<file path="config.mk">
export PLATFORM = ihp-sg13g2
export DESIGN_NAME = multicycle_control_flat
export DESIGN_NICKNAME = d
export VERILOG_FILES = /design/src/rtl/multicycle_control_if.sv /design/src/rtl/multicycle_control.sv /design/src/flat_wrapper.sv
export SDC_FILE = /design/constraint.sdc
export NUM_CORES = 1
export LEC_CHECK = 0
export BUFFER_PORTS_ARGS = -buffer_cell sg13g2_buf_2
export CORE_MARGIN = 24
export CORE_UTILIZATION = 38
export CTS_CLUSTER_SIZE = 4
export DETAILED_ROUTE_END_ITERATION = 8
export SLEW_MARGIN = 25
export SYNTH_ARGS = -nofsm -noshare
export SYNTH_HDL_FRONTEND = slang
export SYNTH_SLANG_ARGS = --single-unit
</file>
<file path="constraint.sdc">
create_clock -name clk -period 1.6 [get_ports clk]
set_clock_uncertainty 0.15 [all_clocks]
set_input_delay 0.16 -clock clk [delete_from_list [all_inputs] [get_ports clk]]
set_output_delay 0.16 -clock clk [all_outputs]
set_load 0.02 [all_outputs]
</file>
<file path="src/rtl/multicycle_control_if.sv">
// Memory request/acknowledge bus between the multi-cycle controller and the
// shared instruction/data memory arbiter.
interface multicycle_control_if;
  logic mem_req;
  logic memwrite;
  logic mem_ack;

  modport master (output mem_req, output memwrite, input mem_ack);
  modport slave  (input mem_req, input memwrite, output mem_ack);
endinterface

</file>
<file path="src/rtl/multicycle_control.sv">
// Multi-cycle CPU control FSM: FETCH/DECODE/EXECUTE/MEM/WB with a memory timeout guard.
// Optional performance counters (retired_cnt, stall_cnt) are built when MCTRL_PERF_EN is defined.
module multicycle_control #(
  parameter int OPCODE_W = 4,
  parameter int ALUCTL_W = 3,
  parameter int TIMEOUT  = 255
) (
  input  logic                clk,
  input  logic                reset_n,
  input  logic                run,
  input  logic [OPCODE_W-1:0] opcode,
  input  logic                zero,
  multicycle_control_if.master mem,
  output logic                ir_write,
  output logic                pc_write,
  output logic                pc_src,
  output logic                alusrc,
  output logic [ALUCTL_W-1:0] alucontrol,
  output logic                memtoreg,
  output logic                regwrite,
  output logic                instr_done,
  output logic                illegal_op,
  output logic                fault
`ifdef MCTRL_PERF_EN
  ,
  output logic [31:0]         retired_cnt,
  output logic [31:0]         stall_cnt
`endif
);

  localparam int CNT_W = $clog2(TIMEOUT + 1);

  localparam logic [ALUCTL_W-1:0] ALU_AND = ALUCTL_W'(3'b000);
  localparam logic [ALUCTL_W-1:0] ALU_ADD = ALUCTL_W'(3'b010);
  localparam logic [ALUCTL_W-1:0] ALU_SUB = ALUCTL_W'(3'b110);

  localparam logic [OPCODE_W-1:0] OP_ADD  = OPCODE_W'(0);
  localparam logic [OPCODE_W-1:0] OP_ADDI = OPCODE_W'(1);
  localparam logic [OPCODE_W-1:0] OP_SUB  = OPCODE_W'(2);
  localparam logic [OPCODE_W-1:0] OP_AND  = OPCODE_W'(3);
  localparam logic [OPCODE_W-1:0] OP_LW   = OPCODE_W'(4);
  localparam logic [OPCODE_W-1:0] OP_SW   = OPCODE_W'(5);
  localparam logic [OPCODE_W-1:0] OP_BNE  = OPCODE_W'(6);
  localparam logic [OPCODE_W-1:0] OP_J    = OPCODE_W'(7);

  typedef enum logic [2:0] {
    S_FETCH   = 3'd0,
    S_DECODE  = 3'd1,
    S_EXECUTE = 3'd2,
    S_MEM     = 3'd3,
    S_WB      = 3'd4,
    S_FAULT   = 3'd5
  } state_t;

  state_t              state, state_next;
  logic [OPCODE_W-1:0] op_q;
  logic [CNT_W-1:0]    tmo_cnt;
  logic                tmo_hit;
  logic                req, wr;

  assign mem.mem_req  = req;
  assign mem.memwrite = wr;
  assign tmo_hit      = (tmo_cnt == CNT_W'(TIMEOUT)) && !mem.mem_ack;

  always_ff @(posedge clk) begin
    if (!reset_n) state <= S_FETCH;
    else          state <= state_next;
  end

  always_ff @(posedge clk) begin
    if (!reset_n)                                      tmo_cnt <= '0;
    else if ((state_next != state) || mem.mem_ack)     tmo_cnt <= '0;
    else if (req)                                      tmo_cnt <= tmo_cnt + CNT_W'(1);
  end

  always_ff @(posedge clk) begin
    if (state == S_DECODE) op_q <= opcode;
  end

  // Everything is held low while reset_n is asserted, whatever the state register holds.
  always_comb begin
    state_next = state;
    req        = 1'b0;
    wr         = 1'b0;
    ir_write   = 1'b0;
    pc_write   = 1'b0;
    pc_src     = 1'b0;
    alusrc     = 1'b0;
    alucontrol = ALU_AND;
    memtoreg   = 1'b0;
    regwrite   = 1'b0;
    instr_done = 1'b0;
    illegal_op = 1'b0;
    fault      = 1'b0;
    if (reset_n) begin
      case (state)
        S_FETCH: begin
          if (run) begin
            req = 1'b1;
            if (mem.mem_ack) begin
              ir_write   = 1'b1;
              pc_write   = 1'b1;
              state_next = S_DECODE;
            end else if (tmo_hit) begin
              state_next = S_FAULT;
            end
          end
        end
        S_DECODE: begin
          if (opcode > OP_J) begin
            illegal_op = 1'b1;
            state_next = S_FETCH;
          end else begin
            state_next = S_EXECUTE;
          end
        end
        S_EXECUTE: begin
          case (op_q)
            OP_ADD:  begin alucontrol = ALU_ADD; state_next = S_WB; end
            OP_ADDI: begin alucontrol = ALU_ADD; alusrc = 1'b1; state_next = S_WB; end
            OP_SUB:  begin alucontrol = ALU_SUB; state_next = S_WB; end
            OP_AND:  begin alucontrol = ALU_AND; state_next = S_WB; end
            OP_LW, OP_SW: begin
              alucontrol = ALU_ADD;
              alusrc     = 1'b1;
              state_next = S_MEM;
            end
            OP_BNE: begin
              alucontrol = ALU_SUB;
              pc_src     = 1'b1;
              pc_write   = ~zero;
              instr_done = 1'b1;
              state_next = S_FETCH;
            end
            OP_J: begin
              pc_src     = 1'b1;
              pc_write   = 1'b1;
              instr_done = 1'b1;
              state_next = S_FETCH;
            end
            default: state_next = S_FETCH;
          endcase
        end
        S_MEM: begin
          req        = 1'b1;
          alusrc     = 1'b1;
          alucontrol = ALU_ADD;
          wr         = (op_q == OP_SW);
          if (mem.mem_ack) begin
            if (op_q == OP_SW) begin
              instr_done = 1'b1;
              state_next = S_FETCH;
            end else begin
              state_next = S_WB;
            end
          end else if (tmo_hit) begin
            state_next = S_FAULT;
          end
        end
        S_WB: begin
          regwrite   = 1'b1;
          memtoreg   = (op_q == OP_LW);
          instr_done = 1'b1;
          state_next = S_FETCH;
        end
        S_FAULT: begin
          fault      = 1'b1;
          state_next = S_FAULT;
        end
        default: state_next = S_FETCH;
      endcase
    end
  end

`ifdef MCTRL_PERF_EN
  always_ff @(posedge clk) begin
    if (!reset_n) begin
      retired_cnt <= '0;
      stall_cnt   <= '0;
    end else begin
      if (instr_done)           retired_cnt <= retired_cnt + 32'd1;
      if (req && !mem.mem_ack)  stall_cnt   <= stall_cnt + 32'd1;
    end
  end
`endif

endmodule

</file>
<file path="src/flat_wrapper.sv">
// flat-port wrapper written by rule: the top's interface ports become plain ports
module multicycle_control_flat 
#(
  parameter int OPCODE_W = 4,
  parameter int ALUCTL_W = 3,
  parameter int TIMEOUT  = 255
)
  (clk, reset_n, run, opcode, zero, ir_write, pc_write, pc_src, alusrc, alucontrol, memtoreg, regwrite, instr_done, illegal_op, fault, mem_mem_req, mem_memwrite, mem_mem_ack);
  multicycle_control_if mem_i ();
  input  logic clk;
  input  logic reset_n;
  input  logic run;
  input  logic [OPCODE_W-1:0] opcode;
  input  logic zero;
  output logic ir_write;
  output logic pc_write;
  output logic pc_src;
  output logic alusrc;
  output logic [ALUCTL_W-1:0] alucontrol;
  output logic memtoreg;
  output logic regwrite;
  output logic instr_done;
  output logic illegal_op;
  output logic fault;
  output wire logic [$bits(mem_i.mem_req)-1:0] mem_mem_req;
  output wire logic [$bits(mem_i.memwrite)-1:0] mem_memwrite;
  input wire logic [$bits(mem_i.mem_ack)-1:0] mem_mem_ack;
  assign mem_mem_req = mem_i.mem_req;
  assign mem_memwrite = mem_i.memwrite;
  assign mem_i.mem_ack = mem_mem_ack;
  multicycle_control #(.OPCODE_W(OPCODE_W), .ALUCTL_W(ALUCTL_W), .TIMEOUT(TIMEOUT)) u_core (.clk(clk), .reset_n(reset_n), .run(run), .opcode(opcode), .zero(zero), .mem(mem_i), .ir_write(ir_write), .pc_write(pc_write), .pc_src(pc_src), .alusrc(alusrc), .alucontrol(alucontrol), .memtoreg(memtoreg), .regwrite(regwrite), .instr_done(instr_done), .illegal_op(illegal_op), .fault(fault));
endmodule
</file>
Yosys cells after proc, flatten, opt, wreduce, memory -nomap -nowiden
Cells that the tools add are included.
{ "classes": {"eq_ne": 14, "muxes": 43, "bitwise_logic": 2, "reduce_logical": 12, "magnitude_cmp": 1, "add_sub_neg": 1} }
{ "op_table": {"columns": ["operator", "n"], "rows": [
  ["2-to-1 mux 1 bit", 26],
  ["2-to-1 mux 3 bit", 7],
  ["one-hot mux 3 bit (2 select lines)", 3],
  ["equality test 4 x 3 -> 1 bit, second input constant", 4],
  ["one-hot mux 3 bit (5 select lines)", 1],
  ["adder 8 x 1 -> 8 bit, second input constant", 1],
  ["equality test 4 x 2 -> 1 bit, second input constant", 2],
  ["equality test 8 bit, second input constant", 1],
  ["one-hot mux 1 bit (2 select lines)", 4],
  ["OR reduction 2 bit", 4],
  ["OR reduction 4 bit", 2],
  ["equality test 3 x 2 -> 1 bit, second input constant", 2],
  ["equality test 3 bit, second input constant", 2],
  ["equality test 4 x 1 -> 1 bit, second input constant", 1],
  ["> comparator 4 x 3 -> 1 bit, second input constant", 1],
  ["zero test 4 bit", 1],
  ["equality test 3 x 1 -> 1 bit, second input constant", 1],
  ["zero test 3 bit", 1],
  ["!= test 3 bit", 1],
  ["one-hot mux 1 bit (3 select lines)", 1],
  ["OR reduction 3 bit", 1],
  ["2-to-1 mux 2 bit", 1],
  ["inverter 1 bit", 2],
  ["logical AND 1 bit", 1],
  ["2 further kinds", 2]
]} }
{ "word_totals": {"input_bits": 9, "out_inout_bits": 14, "ff_bits": 15} }

Longest topological paths before layout
Gate-level depths: netlist (run 1).
{ "logic_depth": {"word_depth": 10, "ltp_mapped": 7, "mapped_depth_nobuf": 5} }

Worst setup path before layout (run 1)
OpenSTA, ideal clock, no wires.
{ "synth_timing": {"kind": "register to output", "startpoint": "reg u_core.op_q[2]", "endpoint": "out instr_done", "n_path_buf": 0, "path_stages_with_launch": 6, "required_time_ns": 1.290, "arrival_ns": 0.991, "path_slack_ns": 0.299, "path_cell_list": "dfrbpq_1 nor2b_1 nand3b_1 nor3_1 a21oi_1 nand2_1"} }
{ "synth_via": {"elab_chain_len": 5, "word_cells_on_any_way": 9, "cone_classes": "eq/ne (3); mux (5); reduce/logical (1)"} }
{ "synth_rtl": {"columns": ["item", "line_no", "text"], "rows": [
  ["start, declared", "multicycle_control.sv:56", "logic [OPCODE_W-1:0] op_q;"],
  ["start signal, assigned", "multicycle_control.sv:77", "if (state == S_DECODE) op_q <= opcode;"],
  ["equality test 4 x 3 -> 1 bit, on equally long branches", "multicycle_control.sv:150, multicycle_control.sv:118", null],
  ["2-to-1 mux 1 bit / OR reduction 2 bit (equally long branches)", null, null],
  ["2-to-1 mux 1 bit, on equally long branches", "multicycle_control.sv:149, multicycle_control.sv:118", null],
  ["one-hot mux 1 bit (3 select lines) *", "multicycle_control.sv:96", "case (state)"],
  ["2-to-1 mux 1 bit *", "multicycle_control.sv:95", "if (reset_n) begin"],
  ["end, declared", "flat_wrapper.sv:22", "output logic instr_done;"]
]} }
Mark *: on every way between the ends. The rest lies on a longest branch, timed or not.

Final worst setup path (run 1)
{ "layout_timing": {"startpoint": "reg u_core.state[1]", "endpoint": "out pc_write"} }
{ "layout_via": {"elab_chain_len": 3, "word_cells_on_any_way": 4, "cone_classes": "eq/ne (1); mux (2); reduce/logical (1)"} }
{ "layout_rtl": {"columns": ["item", "line_no", "text"], "rows": [
  ["start, declared", "multicycle_control.sv:55", "state_t state, state_next;"],
  ["start signal, assigned", "multicycle_control.sv:67", "else state <= state_next;"],
  ["equality test 3 x 2 -> 1 bit / zero test 3 bit (equally long branches)", "multicycle_control.sv:96", null],
  ["one-hot mux 1 bit (2 select lines) *", "multicycle_control.sv:96", null],
  ["2-to-1 mux 1 bit *", "multicycle_control.sv:95", null],
  ["end, declared", "flat_wrapper.sv:16", "output logic pc_write;"]
]} }
Marked as above.

==> out/qor.yml, run 1 <==
antenna_found_initial: 0
path_cells: "nor2b_1 > and2_2 > nand4_1 > inv_1 > a21o_1 > buf_2"
grt_pass1_wl_microns: 6230
nFillCells: 280
grtUsageTotal_pct: 4.09
multi_input_area_sq_um: 971
ys_ff_latch: 15
fin_crit_sh_pct: 92.7
hold_ws_ns: 0.0195
critPathTopFamily: "simple AND/OR/NAND/NOR gates"
cp-end-kind: "primary output"
routed_via_density: 5.69
syn_inst: 130
ctsRootBufferMaster: "buf_4"
path_class: "reg2out"
ys_seq_area_share_pct: 39.6
diodes: 0
wl_metal2_microns: 2120
metal4_length_microns: 90
layout-drive-gt1-share_pct: 17.9
synth_top_flop_cell: "dfrbpq_1"
cpMaxStageDelayCell: "dfrbpq_1"
dp_hpwl_microns: 3050
ant_nets: 0
die_y_microns: 118
whs_path_depth: 2
power_density_nw_per_um2: 404
arrival_ns: 1.17
wl_metal3_microns: 1590
drt-wirelength-per-cell_microns: 21.9
power_mw: 0.898
cp_num_cells: 6
path_clk_slew_ns: 0.04
die_w_microns: 118
htreeDepth: 2
fin_tns_setup_ns: 0
area_delta_synth_final_pct: 19.9
period_minus_slack_ns: 1.48
clockBufferDepth: 2
dp_cells: 166
yosysTopAreaCell: "dfrbpq_1"
initial_core_util_pct: 41.5
ys_top_cells_by_area: "dfrbpq_1, nor3_1, xnor2_1, inv_1, nand2_1"
drv_fanout: 0
synth_area_sq_um: 1860
first_pass_iters: 4
fin_area_sq_um: 2230
n_tap_cell: 0
cp_max_fo: 6
postSynthAreaPerCell_sq_um: 14.3
yosys_warnings: 1
port_buffers: 21
seqCellArea_sq_um: 735
min_path_type: "in2reg"
ios: 23
place_area_sq_um: 2120
wirelength_microns: 3800
coreArea_sq_um: 4470
cts_buffers: 5
gp_routability_congestion: 0.461
die_area_sq_um: 13900
grt_setup_unrepaired: "false"
grt_pass1_vias: 1029
cp-start-kind: "flop"
setup_ws_ns: 0.118
cp.required_ns: 1.29
overflow: 0
yosysUniqueCellTypes: 27
status: "finished clean"
critical_path.max_stage_delay_ns: 0.23
p_leak_nw: 147
drv_slew: 0
max-cap-violations: 0
reg2reg_depth: 6
cp.buffers_inverters: 2
fmaxAchievable_mhz: 675
vias: 985
tightest_slew_ns: 0.201
yosys-top-cells-count: "nor3_1, dfrbpq_1, inv_1"
clock_latency_ns: 0.19
yosysMostFrequentCell: "nor3_1"
cts_tree: "built"
pre_cts_ws_ns: 0.186
rows: 17
yosys.area.top_type_share_pct: 39.6
drtIter0Drc: 65
hold_viol_final: 0
setup_viol: 0
grt_start_max_net_pins: 9
nNetsFinal: 183
final_util_pct: 49.8
slew_headroom_pct: 92.0
layout.cells.non_filler: 173
clock-sinks: 15
drc_errors: 0
ir_drop_mv: 2.01
==> layout make-up <==
class	count	share of cell area, %
multi-input cells	94	43.6
flip-flops and latches	15	33.0
repair buffers	28	11.2
tie cells	16	5.22
inverters	14	3.42
clock buffers	5	3.26
clock inverters	1	0.244
==> final timing paths <==
kind,from,endpoint,slack (ns)
setup / recovery,u_core.state[1],pc_write,0.12
hold / removal,opcode[1],u_core.op_q[1],0.02
setup reg to reg,u_core.state[2],u_core.tmo_cnt[1],0.16
hold reg to reg,u_core.tmo_cnt[7],u_core.tmo_cnt[7],0.18
==> flip-flops by register name, summed over array words and instances (netlist names) <==
| name | cells |
|---|---|
| u_core.op_q | 4 |
| u_core.state | 3 |
| u_core.tmo_cnt | 8 |
==> worst register-to-register path, stage by stage, from the launching register on <==
cell and delay [ns]:
dfrbpq_1 0.25, buf_1 0.14, nand3b_1 0.09, o21ai_1 0.06, a221oi_1 0.19, mux2_2 0.28
nor3_1 0.13
==> timing repair <==
action / in CTS / in global routing
setup endpoints to repair: 0 / 2
resized for setup: 0 / 3
hold buffers: 1 / 0
endpoints found under the hold margin: 1 / 0
setup buffers: 0 / 0
==> report_power, final <==
part	total, mW	internal (mW)	switching, mW
clock	0.213	0.116	0.0965
combinational	0.120	0.0534	0.0662
sequential	0.566	0.542	0.0244
==> kinds of logic (layout without fill, tap and decap cells) <==
logic type / Yosys count / count (layout) / synth area share [%]
simple gates: 62 / 62 / 30.1
compound gates: 20 / 20 / 11.2
buf+inv: 19 / 48 / 8.02
flops: 15 / 15 / 39.6
xor+xnor: 8 / 8 / 6.26
mux: 4 / 4 / 4.01
other cells: 2 / 16 / 0.782
==> layout by cell type (no fill, tap or decap), drive strengths merged, types with 4 or more instances in the layout <==
| cell type | count |
|---|---|
| buf | 32 |
| nor3 | 19 |
| inv | 15 |
| dfrbpq | 15 |
| tiehi | 15 |
| nand2 | 10 |
| nor2 | 9 |
| o21ai | 8 |
| xnor2 | 8 |
| a21oi | 7 |
| nand2b | 4 |
| and2 | 4 |
| mux2 | 4 |
==> per-layer routing <==
| metal | GRT usage (%) | share of wire, % |
|---|---|---|
| Metal4 | 0 | 2.4 |
| Metal2 | 10.6 | 56 |
| Metal3 | 6.25 | 42 |
| Metal5 | 0 | 0 |
Note: power is estimated with default switching activity, not from simulation.
==> inputs of run 2 (changes only) <==
--- a/config.mk
+++ b/config.mk
@@ -10,6 +10,7 @@
 export CORE_UTILIZATION = 38
 export CTS_CLUSTER_SIZE = 4
 export DETAILED_ROUTE_END_ITERATION = 8
+export RECOVER_POWER = 50
 export SLEW_MARGIN = 25
 export SYNTH_ARGS = -nofsm -noshare
 export SYNTH_HDL_FRONTEND = slang
==> run 2 against run 1 <==
Cell count unchanged. Die area unchanged. Non-clock buffer count unchanged. First-iteration DRC count up 3.1%. Combinational power about the same. Utilization down 0.24 points. Clock power about the same.
==> out/qor.yml, run 2 (synthesis results as in run 1) <==
status: "finished clean"
drt-wirelength-per-cell_microns: 21.9
pre_cts_ws_ns: 0.186
hold_ws_ns: 0.0193
drv_fanout: 0
grt_setup_unrepaired: "false"
cts_tree: "built"
arrival_ns: 1.17
wirelength_microns: 3800
regToRegStartpoint: "u_core.state[2]"
cp_max_fo: 6
max-cap-violations: 0
routed_via_density: 5.65
top_register: "u_core.tmo_cnt"
overflow: 0
coreArea_sq_um: 4470
fin_tns_setup_ns: 0
drc_errors: 0
setup_ws_ns: 0.117
cp.required_ns: 1.29
fin_area_sq_um: 2220
layout_commonest_cell: "nor3_1"
clock-sinks: 15
grt_start_max_net_pins: 9
n_tap_cell: 0
dp_cells: 166
p_leak_nw: 146
min_path_type: "in2reg"
die_y_microns: 118
layout_common_cells: "nor3_1, inv_1, buf_2, dfrbpq_1, tiehi"
setup_viol: 0
cpMaxStageDelayCell: "dfrbpq_1"
r2r_end: "u_core.tmo_cnt[1]"
cts_setup_buffers: 0
clock_latency_ns: 0.19
grt_pass1_vias: 1029
path_class: "reg2out"
hold_start: "opcode[1]"
drv_slew: 0
grt_pass1_wl_microns: 6230
gp_routability_congestion: 0.461
dp_hpwl_microns: 3050
ios: 23
cts_buffers: 5
reg2reg_depth: 6
htreeDepth: 2
ir_drop_mv: 2.61
cp-start-kind: "flop"
first_pass_iters: 4
tightest_slew_ns: 0.201
slew_headroom_pct: 92.0
diodes: 0
layout-drive-gt1-share_pct: 14.5
rows: 17
path_clk_slew_ns: 0.04
drtIter0Drc: 67
path_cells: "nor2b_1 > and2_2 > nand4_1 > inv_1 > a21o_1 > buf_2"
fin_crit_sh_pct: 92.7
place_area_sq_um: 2120
port_buffers: 21
reg.largest.list: "u_core.tmo_cnt x8, u_core.op_q x4, u_core.state x3"
clockBufferDepth: 2
whs_path_depth: 2
hold_viol_final: 0
reg2reg_slack_ns: 0.17
area_delta_synth_final_pct: 19.4
hold_path_end: "u_core.op_q[1]"
die_area_sq_um: 13900
ctsRootBufferMaster: "buf_4"
die_w_microns: 118
grtUsageTotal_pct: 4.09
antenna_found_initial: 0
ant_nets: 0
period_minus_slack_ns: 1.48
layout.cells.non_filler: 173
initial_core_util_pct: 41.5
critical_path.max_stage_delay_ns: 0.23
nNetsFinal: 183
vias: 978
largest_register_ffs: 8
cp-end-kind: "primary output"
power_density_nw_per_um2: 405
fmaxAchievable_mhz: 674
run 2: report_power, final:
part / internal [mW] / total [mW] / switching, mW
Combinational: 0.0528 / 0.119 / 0.0661
Sequential: 0.542 / 0.566 / 0.0245
Clock: 0.116 / 0.213 / 0.0964
Total: 0.711 / 0.898 / 0.187
run 2: routing by layer:
layer   vias up  wire length, microns  global-route usage, %
Metal1      520                     -                      -
Metal2      431                  2130                   10.6
Metal3       27                  1580                   6.25
Metal4        0                    90                      0
Metal5        -                     0                      0
run 2: stage by stage:
step | util [%] | total power, mW
after floorplan | - | 0.653
after global placement | 47.4 | 0.685
after detailed placement | 47.4 | 0.685
after CTS | 49.5 | 0.903
after global routing | 49.5 | 0.943
final | 49.5 | 0.898
run 2: worst max path at each step:
stage | from | end | cells after the start
3_5_place_dp | u_core.state[2] | u_core.tmo_cnt[2] | 6
5_1_grt | u_core.state[1] | pc_write | 6
4_1_cts | u_core.op_q[2] | instr_done | 6
2_1_floorplan | u_core.op_q[2] | instr_done | 5
6_report | u_core.state[1] | pc_write | 6
3_3_place_gp | u_core.state[2] | u_core.tmo_cnt[2] | 6
run 2: cell type report:
class	instances	area, sq um
Multi-Input combinational cell	94	971
Sequential cell	15	735
Timing Repair Buffer	28	240
Clock buffer	5	72.6
Fill cell	286	2260
Tie cell	16	116
Inverter	14	76.2
Clock inverter	1	5.44
run 2: critical path, delay by kind of cell, from the launching register on:
kind	cells	cell delay (ns)
AOI/OAI and AO/OA	1	0.11
buffers and inverters	2	0.17
DFF	1	0.23
and+or+nand+nor	3	0.48
run 2: what timing repair did:
| action | 4_1_cts | 5_1_grt |
|---|---|---|
| endpoints found under the hold margin | 1 | 0 |
| hold buffers | 1 | 0 |
| resized for setup | 0 | 3 |
| setup endpoints to repair | 0 | 2 |
==> inputs of run 3 (changes only) <==
--- a/config.mk
+++ b/config.mk
@@ -10,7 +10,8 @@
 export CORE_UTILIZATION = 38
 export CTS_CLUSTER_SIZE = 4
 export DETAILED_ROUTE_END_ITERATION = 8
-export RECOVER_POWER = 50
+export PLACE_DENSITY = 0.63
+export RECOVER_POWER = 25
 export SLEW_MARGIN = 25
 export SYNTH_ARGS = -nofsm -noshare
 export SYNTH_HDL_FRONTEND = slang
==> run 3 against run 2 <==
Sequential cell count unchanged. Cell count decreased by 0.58%. Die area stayed put. Highest routed layer unchanged. Critical path type unchanged. Power fell by 0.22%. Sequential share of layout area increased by 0.14 points. Design area down 0.41%.
==> out/qor.yml, run 3 (synthesis results as in run 1) <==
cp.required_ns: 1.29
r2r_end: "u_core.tmo_cnt[4]"
fin_tns_setup_ns: 0
layout.cells.non_filler: 172
hold_path_end: "u_core.op_q[1]"
path_class: "reg2out"
p_leak_nw: 146
cp-end-kind: "primary output"
dp_cells: 165
die_w_microns: 118
first_pass_iters: 4
grt_setup_unrepaired: "false"
ir_drop_mv: 2.99
htreeDepth: 2
grt_pass1_vias: 956
drt-wirelength-per-cell_microns: 21.7
reg.largest.list: "u_core.tmo_cnt x8, u_core.op_q x4, u_core.state x3"
clockBufferDepth: 2
slew_headroom_pct: 90.8
area_delta_synth_final_pct: 18.9
cts_setup_buffers: 0
nNetsFinal: 182
path_clk_slew_ns: 0.04
fmaxAchievable_mhz: 660
setup_viol: 0
drv_fanout: 0
vias: 960
hold_viol_final: 0
status: "finished clean"
drv_slew: 0
reg2reg_slack_ns: 0.22
cpMaxStageDelayCell: "dfrbpq_1"
port_buffers: 21
drc_errors: 0
power_density_nw_per_um2: 406
gp_routability_congestion: 0.458
period_minus_slack_ns: 1.52
diodes: 0
cts_tree: "built"
grt_pass1_wl_microns: 5800
largest_register_ffs: 8
ios: 23
layout_commonest_cell: "buf_2"
critPathTopFamily: "simple AND/OR/NAND/NOR gates"
arrival_ns: 1.21
top_register: "u_core.tmo_cnt"
reg2reg_depth: 6
whs_path_depth: 2
wirelength_microns: 3730
regToRegStartpoint: "u_core.tmo_cnt[0]"
max-cap-violations: 0
ant_nets: 0
clock-sinks: 15
layout-drive-gt1-share_pct: 16.9
overflow: 0
critical_path.max_stage_delay_ns: 0.23
layout_common_cells: "buf_2, nor3_1, inv_1, dfrbpq_1, tiehi"
path_cells: "buf_1 > nor2_1 > and3_2 > and3_1 > a21o_1 > buf_2"
cp_max_fo: 6
grtUsageTotal_pct: 3.79
rows: 17
dp_hpwl_microns: 3000
cts_buffers: 5
ctsRootBufferMaster: "buf_4"
drtIter0Drc: 36
cp.buffers_inverters: 2
die_area_sq_um: 13900
clock_latency_ns: 0.19
routed_via_density: 5.58
fin_crit_sh_pct: 94.7
min_path_type: "in2reg"
hold_start: "opcode[1]"
cp-start-kind: "flop"
n_tap_cell: 0
grt_start_max_net_pins: 9
antenna_found_initial: 0
initial_core_util_pct: 41.5
die_y_microns: 118
coreArea_sq_um: 4470
tightest_slew_ns: 0.232
[run 3: cell types whose count changed in the layout (fill, tap and decap cells not counted), sizes merged]
cell,change
buf,-1
[run 3: what timing repair did]
item | in CTS | in global routing
hold buffers | 1 | 0
setup endpoints to repair | 0 | 1
hold endpoints to repair | 1 | 0
resized for setup | 0 | 1
[run 3: report_power, final]
group	internal, mW	switching [mW]	total (mW)
Sequential	0.542	0.0244	0.566
Clock	0.116	0.0949	0.211
Combinational	0.0520	0.0665	0.118
[run 3: per-stage QoR]
step | hold slack (ns) | setup WS, ns | util (%) | total power [mW] | cell area, sq um
global route | 0.0159 | 0.00298 | 49.3 | 0.933 | 2210
finish | 0.0207 | 0.0850 | 49.3 | 0.896 | 2210
global placement | 0.163 | 0.213 | 47.2 | 0.685 | 2110
floorplan | 0.106 | 0.299 | - | 0.653 | 1960
detailed placement | 0.167 | 0.223 | 47.2 | 0.687 | 2110
CTS | 0.0195 | 0.0736 | 49.3 | 0.903 | 2210
[run 3: final cells by class]
type | count | area (sq um)
clock inverters | 1 | 5.44
clock buffers | 5 | 72.6
tie cells | 16 | 116
inverters | 14 | 76.2
repair buffers | 27 | 243
fillers | 284 | 2270
flip-flops and latches | 15 | 735
multi-input cells | 94 | 958
[run 3: metal layers]
layer | global-route usage (%) | wire (microns)
Metal4 | 0 | 80
Metal3 | 5.96 | 1520
Metal2 | 9.63 | 2130
Metal5 | 0 | 0
[run 3: worst max-delay path by stage]
| stage | startpoint | end | slack, ns | cells past startpoint |
|---|---|---|---|---|
| floorplan | u_core.op_q[2] | instr_done | 0.30 | 5 |
| global placement | u_core.tmo_cnt[0] | u_core.tmo_cnt[1] | 0.21 | 6 |
| detailed placement | u_core.tmo_cnt[0] | u_core.tmo_cnt[4] | 0.22 | 6 |
| CTS | u_core.state[0] | pc_write | 0.07 | 6 |
| global route | u_core.state[0] | pc_write | 0.003 | 6 |
| finish | u_core.state[0] | pc_write | 0.08 | 6 |
[run 3: worst reg2reg max path: stages (launching register included)]
cell	delay (ns)
dfrbpq_1	0.23
nand4_1	0.16
nor3_1	0.24
nor2_1	0.10
o21ai_1	0.11
buf_1	0.19
nor3_1	0.08
